$ cat src/rtl/ai_move_gen.sv
// AI move selector: snapshots the board on start, then scans for a winning cell,
// a blocking cell, and finally the first free cell in center/corner/edge order.
module ai_move_gen #(
  parameter logic [1:0] AI_MARK  = 2'b10,
  parameter logic [1:0] OPP_MARK = 2'b01,
  parameter bit         BLOCK_EN = 1'b1
) (
  input  logic        clk,
  input  logic        reset,
  input  logic        start,
  input  logic [17:0] registers,
  input  logic        move_ack,
  output logic        busy,
  output logic        move_valid,
  output logic        no_move,
  output logic [1:0]  xoro,
  output logic [1:0]  row,
  output logic [1:0]  col
);

  typedef enum logic [2:0] {IDLE, WIN, BLOCK, PREF, DONE} state_t;

  state_t      state, state_n;
  logic [3:0]  idx, idx_n;
  logic [17:0] snapshot, snapshot_n;
  logic        valid_n, no_move_n;
  logic [1:0]  xoro_n, row_n, col_n;
  logic [1:0]  mark;
  logic [3:0]  pref_idx;

  function automatic logic [1:0] cell_at(input logic [17:0] b, input int k);
    logic [4:0] base;
    base = 5'(2 * k);
    return b[base +: 2];
  endfunction

  function automatic logic [3:0] rc_of(input logic [3:0] k);
    case (k)
      4'd0:    return 4'b0000;
      4'd1:    return 4'b0001;
      4'd2:    return 4'b0010;
      4'd3:    return 4'b0100;
      4'd4:    return 4'b0101;
      4'd5:    return 4'b0110;
      4'd6:    return 4'b1000;
      4'd7:    return 4'b1001;
      default: return 4'b1010;
    endcase
  endfunction

  // Empty cell whose row, column or diagonal already holds two of mark m
  function automatic logic line_hit(input logic [17:0] b, input logic [3:0] k, input logic [1:0] m);
    logic [3:0] rc;
    int r, c;
    logic h;
    rc = rc_of(k);
    r  = int'(rc[3:2]);
    c  = int'(rc[1:0]);
    h  = (cell_at(b, 3*r + (c+1)%3) == m) && (cell_at(b, 3*r + (c+2)%3) == m);
    h |= (cell_at(b, 3*((r+1)%3) + c) == m) && (cell_at(b, 3*((r+2)%3) + c) == m);
    if (r == c)
      h |= (cell_at(b, 4*((r+1)%3)) == m) && (cell_at(b, 4*((r+2)%3)) == m);
    if (r + c == 2)
      h |= (cell_at(b, 2*((r+1)%3) + 2) == m) && (cell_at(b, 2*((r+2)%3) + 2) == m);
    return (cell_at(b, int'(k)) == 2'b00) && h;
  endfunction

  function automatic logic [3:0] pref_cell(input logic [3:0] p);
    case (p)
      4'd0:    return 4'd4;
      4'd1:    return 4'd0;
      4'd2:    return 4'd2;
      4'd3:    return 4'd6;
      4'd4:    return 4'd8;
      4'd5:    return 4'd1;
      4'd6:    return 4'd3;
      4'd7:    return 4'd5;
      default: return 4'd7;
    endcase
  endfunction

  assign busy     = (state != IDLE);
  assign mark     = (state == WIN) ? AI_MARK : OPP_MARK;
  assign pref_idx = pref_cell(idx);

  always_ff @(posedge clk or posedge reset) begin
    if (reset) begin
      state      <= IDLE;
      idx        <= 4'd0;
      snapshot   <= 18'd0;
      move_valid <= 1'b0;
      no_move    <= 1'b0;
      xoro       <= 2'b00;
      row        <= 2'b00;
      col        <= 2'b00;
    end else begin
      state      <= state_n;
      idx        <= idx_n;
      snapshot   <= snapshot_n;
      move_valid <= valid_n;
      no_move    <= no_move_n;
      xoro       <= xoro_n;
      row        <= row_n;
      col        <= col_n;
    end
  end

  // In PREF, idx counts positions in the preference order rather than cells
  always_comb begin
    state_n    = state;
    idx_n      = idx;
    snapshot_n = snapshot;
    valid_n    = move_valid;
    no_move_n  = no_move;
    xoro_n     = xoro;
    row_n      = row;
    col_n      = col;
    case (state)
      IDLE: begin
        if (start) begin
          snapshot_n = registers;
          state_n    = WIN;
          idx_n      = 4'd0;
        end
      end
      WIN, BLOCK: begin
        if (line_hit(snapshot, idx, mark)) begin
          state_n        = DONE;
          valid_n        = 1'b1;
          xoro_n         = AI_MARK;
          {row_n, col_n} = rc_of(idx);
        end else if (idx == 4'd8) begin
          idx_n   = 4'd0;
          state_n = (state == WIN && BLOCK_EN) ? BLOCK : PREF;
        end else begin
          idx_n = idx + 4'd1;
        end
      end
      PREF: begin
        if (cell_at(snapshot, int'(pref_idx)) == 2'b00) begin
          state_n        = DONE;
          idx_n          = pref_idx;
          valid_n        = 1'b1;
          xoro_n         = AI_MARK;
          {row_n, col_n} = rc_of(pref_idx);
        end else if (idx == 4'd8) begin
          state_n   = DONE;
          no_move_n = 1'b1;
        end else begin
          idx_n = idx + 4'd1;
        end
      end
      DONE: begin
        if (move_ack) begin
          state_n   = IDLE;
          idx_n     = 4'd0;
          valid_n   = 1'b0;
          no_move_n = 1'b0;
          xoro_n    = 2'b00;
          row_n     = 2'b00;
          col_n     = 2'b00;
        end
      end
      default: state_n = IDLE;
    endcase
  end

endmodule

$ cat config.mk
export PLATFORM = ihp-sg13g2
export DESIGN_NAME = ai_move_gen
export DESIGN_NICKNAME = d
export VERILOG_FILES = /design/src/rtl/ai_move_gen.sv
export SDC_FILE = /design/constraint.sdc
export NUM_CORES = 1
export LEC_CHECK = 0
export ABC_AREA = 0
export BUFFER_PORTS_ARGS = -buffer_cell sg13g2_buf_2
export CORE_ASPECT_RATIO = 1.1
export CORE_UTILIZATION = 39
export DETAILED_ROUTE_END_ITERATION = 10
export SYNTH_ARGS = -nofsm -noshare
export SYNTH_HDL_FRONTEND = slang
export SYNTH_SLANG_ARGS = --single-unit
$ cat constraint.sdc
create_clock -name clk -period 4.3 [get_ports clk]
set_clock_uncertainty 0.1 [all_clocks]
set_input_delay 1.29 -clock clk [delete_from_list [all_inputs] [get_ports clk]]
set_output_delay 1.29 -clock clk [all_outputs]
set_load 0.02 [all_outputs]
; ---- Word level (Yosys, flattened, before mapping)
; Memories as Yosys holds them, arrays and structs flattened.
; Index checks and enable logic that the tools add are counted.
[totals]
register_bits = 33
romBits = 128
out_inout_bits = 9
word_cells = 129
memories = 4
[op_classes]
n_addsub = 12
mul = 3
div = 4
eq_ne = 25
n_shift = 10
muxes = 42
bitwise = 3
reduce_logical = 18
[memory_table]
columns = memory, depth, word_bits, rd, rd_clocked_by_memory_dff, wr, line_no
row1 = (no name shown), 8, 4, 1, 0, 0, 38  ; case (k)
row2 = (no name shown), 8, 4, 1, 0, 0, 38
row3 = (no name shown), 8, 4, 1, 0, 0, 38
row4 = (no name shown), 8, 4, 1, 0, 0, 69  ; case (p)
[ops]
columns = op, n
row1 = 18-bit by 6-bit indexed part select with 2-bit output, 10
row2 = 32-bit by 3-bit remainder unit with 32-bit output (second input constant), 4
row3 = 3-bit by 32-bit multiplier with 4-bit output (first input constant), 2
row4 = 4-bit 2-to-1 mux, 11
row5 = 2-bit == test, 9
row6 = 3-bit 2-to-1 mux, 6
row7 = 2-bit case mux with 3 select lines, 3
row8 = 2-bit 2-to-1 mux, 8
row9 = 4-bit case mux with 4 select lines, 1
row10 = 2-bit != test (second input constant), 7
row11 = 3-bit case mux with 4 select lines, 1
row12 = 4-bit AND reduction, 3
row13 = 1-bit 2-to-1 mux, 10
row14 = 3-bit by 2-bit == test with 1-bit output (second input constant), 3
row15 = 3-bit != test (second input constant), 3
row16 = 4-bit by 3-bit adder with 4-bit output, 2
row17 = 4-bit by 3-bit adder with 4-bit output (second input constant), 2
row18 = 4-bit adder, 2
row19 = 2-bit by 1-bit adder with 3-bit output (second input constant), 2
row20 = 2-bit by 2-bit adder with 3-bit output (second input constant), 2
row21 = 3-bit nonzero test, 2
row22 = 1-bit logical AND, 5
row23 = 5-bit AND reduction, 1
row24 = 4-bit by 1-bit adder with 4-bit output (second input constant), 1
row25 = other kinds (14), 17

; ---- Logic depth before layout (Yosys ltp)
[logic_depth]
ltp_word = 20
mapped_depth = 14
ltp_nobuf = 10

; ---- Least setup slack after synthesis
; No wires, ideal clock.
[synth_timing]
path_type = in2reg
startpoint = input port start
endpoint = register snapshot[17]
t_arrival_ns = 2.017
path_slack_ns = 2.061
stages = 5
path_buffers = 2
cell_sequence = inv_1 or2_1 buf_1 buf_1 mux2_1
[synth_via]
elab_chain_cells = 1
[synth_rtl]
columns = item, line_no
row1 = from (decl), 10  ; input logic start,
row2 = 2-bit AND reduction (no source line), n/a
row3 = to (signal assigned), 99  ; snapshot <= snapshot_n;
row4 = to (decl), 25  ; logic [17:0] snapshot, snapshot_n;
; No other way between the ends.
; A chain may end at the register's enable or synchronous reset.

; ---- Worst setup path after layout
[layout_timing]
startpoint = register idx[0]
endpoint = register idx[3]
[layout_via]
elab_chain_cells = 20
elab_cells_between_ends = 67
classes_between = 12 x add/sub / 3 x mul / 4 x div / 13 x eq/ne / 10 x shift / 12 x mux / 3 x bitwise / 8 x reduce/logical / 2 x memory
[layout_rtl]
columns = item, line_no
row1 = from (decl), 24  ; logic [3:0] idx, idx_n;
row2 = from (signal assigned), 98  ; idx <= idx_n;
row3 = memory read 8 x 4 bit, n/a
row4 = 4-bit 2-to-1 mux, 38
row5 = 4-bit 2-to-1 mux, 118  ; case (state)
row6 = 2-bit by 1-bit adder with 3-bit output / 2-bit by 2-bit adder with 3-bit output (equally long branches), "60, 62, 64"
row7 = 32-bit by 3-bit remainder unit with 32-bit output, "60, 62, 64"
row8 = 3-bit by 32-bit multiplier with 4-bit output, 60  ; h |= (cell_at(b, 3*((r+1)%3) + c) == m) && (cell_at(b, 3*((r+2)%3) + c) == m);
row9 = 4-bit by 3-bit adder with 4-bit output, 60
row10 = 18-bit by 6-bit indexed part select with 2-bit output, 34  ; return b[base +: 2];
row11 = [4 not listed], n/a
row12 = 1-bit 2-to-1 mux, 61  ; if (r == c)
row13 = 1-bit 2-to-1 mux, 118
row14 = 1-bit OR, 64  ; h |= (cell_at(b, 2*((r+1)%3) + 2) == m) && (cell_at(b, 2*((r+2)%3) + 2) == m);
row15 = 1-bit 2-to-1 mux, 63  ; if (r + c == 2)
row16 = 1-bit 2-to-1 mux, 118
row17 = 1-bit logical AND, 65  ; return (cell_at(b, int'(k)) == 2'b00) && h;
row18 = 2-bit != test (no source line), n/a
row19 = 5-bit AND reduction (no source line), n/a
; Several ways; a longest one is shown, not always the timed one. The select of a mux whose other input is x is not followed.

==> run summary <==
First-pass GRT wire length -> 21700 um
Hold Crit Class -> reg -> reg
Status -> completed
DRT Pass-1 Iters -> 4
Post-synth top area share -> 25.6%
Hold-fix buffers at CTS -> 0
Drt initial violations -> 249
FF+latch count, synth -> 31
Fin nets -> 505
Overflow after GRT -> 0
WL Metal3 -> 6250 um
Crit path required time -> 4.31 ns
Area leader, netlist -> dfrbpq_1
Maximum vdd ir drop -> 2.88 mV
Drt wl/cell -> 29.2 um
Vias -> 3456
Max Slew Vio Count -> 0
Setup TNS -> 0 ns
Clock transition at the registers of the reported paths -> 0.04 ns
Vias in the first global route -> 3288
PD cells -> 295 nW/um2
CP endpoint kind -> flop
Clock root buffer -> buf_4
Switching part of the total -> 40.9%
H-tree depth -> 3
Crit share post-route -> 61.5%
Post-CTS resize count -> 0
Remaining antenna violation count -> 0
Postcts setup bufs -> 0
Die width -> 153 um
Final Hold Viols -> 0
Cells after Synth -> 443
Num CTS Buffers -> 9
Internal -> 1.06 mW
DP Wirelength -> 11200 um
Unrepaired setup endpoints after global routing -> false
CP Max Fanout -> 8
Syn_area_per_cell -> 13.4 um2
Post-synth net total -> 465
Tap cells -> 0
Die area -> 25100 um2
Worst Tran Pin Value -> 0.403 ns
Total power -> 1.79 mW
Deepest clock path buffer count -> 2
Register area share after synthesis -> 25.6%
Post-Syn Area -> 5930 um2
Hold_ws -> 0.204 ns
Layout cell share with drive strength beyond 1 -> 11.0%
Metal4 wire length -> 1350 um
Finished Core Util -> 41.5%
Clock tree sinks -> 31
Die height -> 164 um
Startpoint types -> flop
Max-fanout violation count -> 0
Initial Utilization -> 40.6%
Total Wirelength -> 14100 um
Setup CP Type -> reg -> reg
Main synth FF type -> dfrbpq_1
Period minus WS final -> 2.64 ns
Buffers on Ports -> 29
Slew margin rel. -> 83.9%
Ports -> 31
Fmax -> 378 MHz
MaxCap Viol Count -> 0
Skew-Pair Late Insertion Delay -> 0.23 ns
Number of library cell types mapped by synthesis -> 37
Synth warn -> 1
CTS tree -> built
WP data arrival -> 2.66 ns
DRC Markers -> 0
Row count -> 33
Largest net degree at the start of global routing -> 9
Static leakage -> 552 nW
Final Setup Violations -> 0
Metal2 WL -> 6450 um
Clock power share -> 8.3%
Tot GR Track Use -> 7.64%
RD Place Congestion -> 0.555
Initial antenna violation count -> 0
Comb pwr share -> 55.5%
Share of power burned in registers -> 36.3%
Syn-to-layout area delta -> 2.23%
Filler instances -> 954
Via/cell ratio -> 7.17
Area contributors post-synth -> dfrbpq_1 26%, mux2_1 8.9%, o21ai_1 6.9%
Core Region -> 14600 um2
Sw power -> 731 uW
ANT cells -> 0
FF-to-FF setup slack -> 1.66 ns
## cells by family after synthesis
kind of cell	after synthesis	share of synthesized area, %
other cells	1	0.122
mux	31	10.2
xor+xnor	4	0.979
simple gates	180	27.7
buf+inv	70	12.6
flops	31	25.6
compound gates	126	22.8
## state kept, by name (all words and copies together), names as in the netlist
name,flops
snapshot,18
xoro,1
row,2
state,3
idx,4
no_move,1
col,2
## critical path: stages, from the launching register on
cell and delay, ns:
dfrbpq_1 0.20, buf_1 0.15, buf_1 0.20, buf_1 0.20, buf_1 0.18, a21o_1 0.24, nor2_2 0.11, a221oi_1 0.16
or4_1 0.15, and3_1 0.13, or3_1 0.07, a21o_1 0.07, nand4_1 0.31, o21ai_1 0.19, o21ai_1 0.07
## layer usage
metal / global-route usage, % / vias to the layer above / share of wire (%)
Metal1: - / 1677 / -
Metal2: 19.4 / 1597 / 46
Metal3: 11.8 / 179 / 44
Metal4: 0.508 / 3 / 9.6
Metal5: 0 / - / 0.15
## stage by stage
stage / std cells / instance area [um2] / setup WS [ns]
floorplan: 443 / 5930 / 2.06
global placement: 472 / 5930 / 1.78
global route: 482 / 6070 / 1.41
detailed placement: 472 / 5930 / 1.71
finish: 482 / 6070 / 1.66
CTS: 482 / 6070 / 1.69
## final cells by class
type                            instances  area, um2  share of cell area [%]
Timing Repair Buffer                   81        640                    10.6
Inverter                               18        102                    1.68
Sequential cell                        31       1520                    25.0
Clock buffer                            9        131                    2.15
Tie cell                                1       7.26                   0.120
Clock inverter                          1       5.44                  0.0897
Multi-Input combinational cell        341       3660                    60.4
## worst paths after layout
| path | start | depth (start not counted) | endpoint |
|---|---|---|---|
| min in group asynchronous | reset | 2 | snapshot[10]$_DFFE_PP0P_ |
| setup reg to reg | idx[0]$_DFFE_PP0P_ | 14 | idx[3]$_DFFE_PP0P_ |
| hold reg to reg | no_move$_DFFE_PP0P_ | 2 | no_move$_DFFE_PP0P_ |
| hold / removal | no_move$_DFFE_PP0P_ | 2 | no_move$_DFFE_PP0P_ |
| max in group asynchronous | reset | 5 | idx[0]$_DFFE_PP0P_ |
| setup / recovery | idx[0]$_DFFE_PP0P_ | 14 | idx[3]$_DFFE_PP0P_ |
## Yosys cell counts, drive strengths merged (18+ instances only)
master and number:
a21oi 25, buf 52, inv 18, mux2 29, nor2b 18, a221oi 24, nand2b 22, dfrbpq 31
nand2 26, nor2 45, a22oi 22, o21ai 45
## power groups by stage
stage,Sequential (mW),Combinational (mW),Clock (mW)
after CTS,0.651,0.981,0.153
after global placement,0.653,0.972,0
after detailed placement,0.654,0.978,0
final,0.649,0.993,0.148
after global routing,0.665,1.08,0.164
after floorplan,0.600,0.833,0
## placed cells by master, fill, tap and decap left out, drive strengths merged, types with 2 or more instances in the layout
cell | netlist | routed
and3 | 3 | 3
xnor2 | 2 | 2
o21ai | 45 | 45
a22oi | 22 | 22
a21o | 10 | 10
and2 | 12 | 12
nor3 | 13 | 13
or2 | 6 | 6
or4 | 3 | 3
nand4 | 3 | 3
nor4 | 4 | 4
or3 | 4 | 4
mux4 | 2 | 2
xor2 | 2 | 2
nor2 | 45 | 45
nand3 | 12 | 12
a21oi | 25 | 25
mux2 | 29 | 29
inv | 18 | 19
nor2b | 18 | 18
buf | 52 | 90
a221oi | 24 | 24
dfrbpq | 31 | 31
nand3b | 9 | 9
nand2 | 26 | 26
nand2b | 22 | 22
No activity file was read; power rests on OpenSTA's default activity.
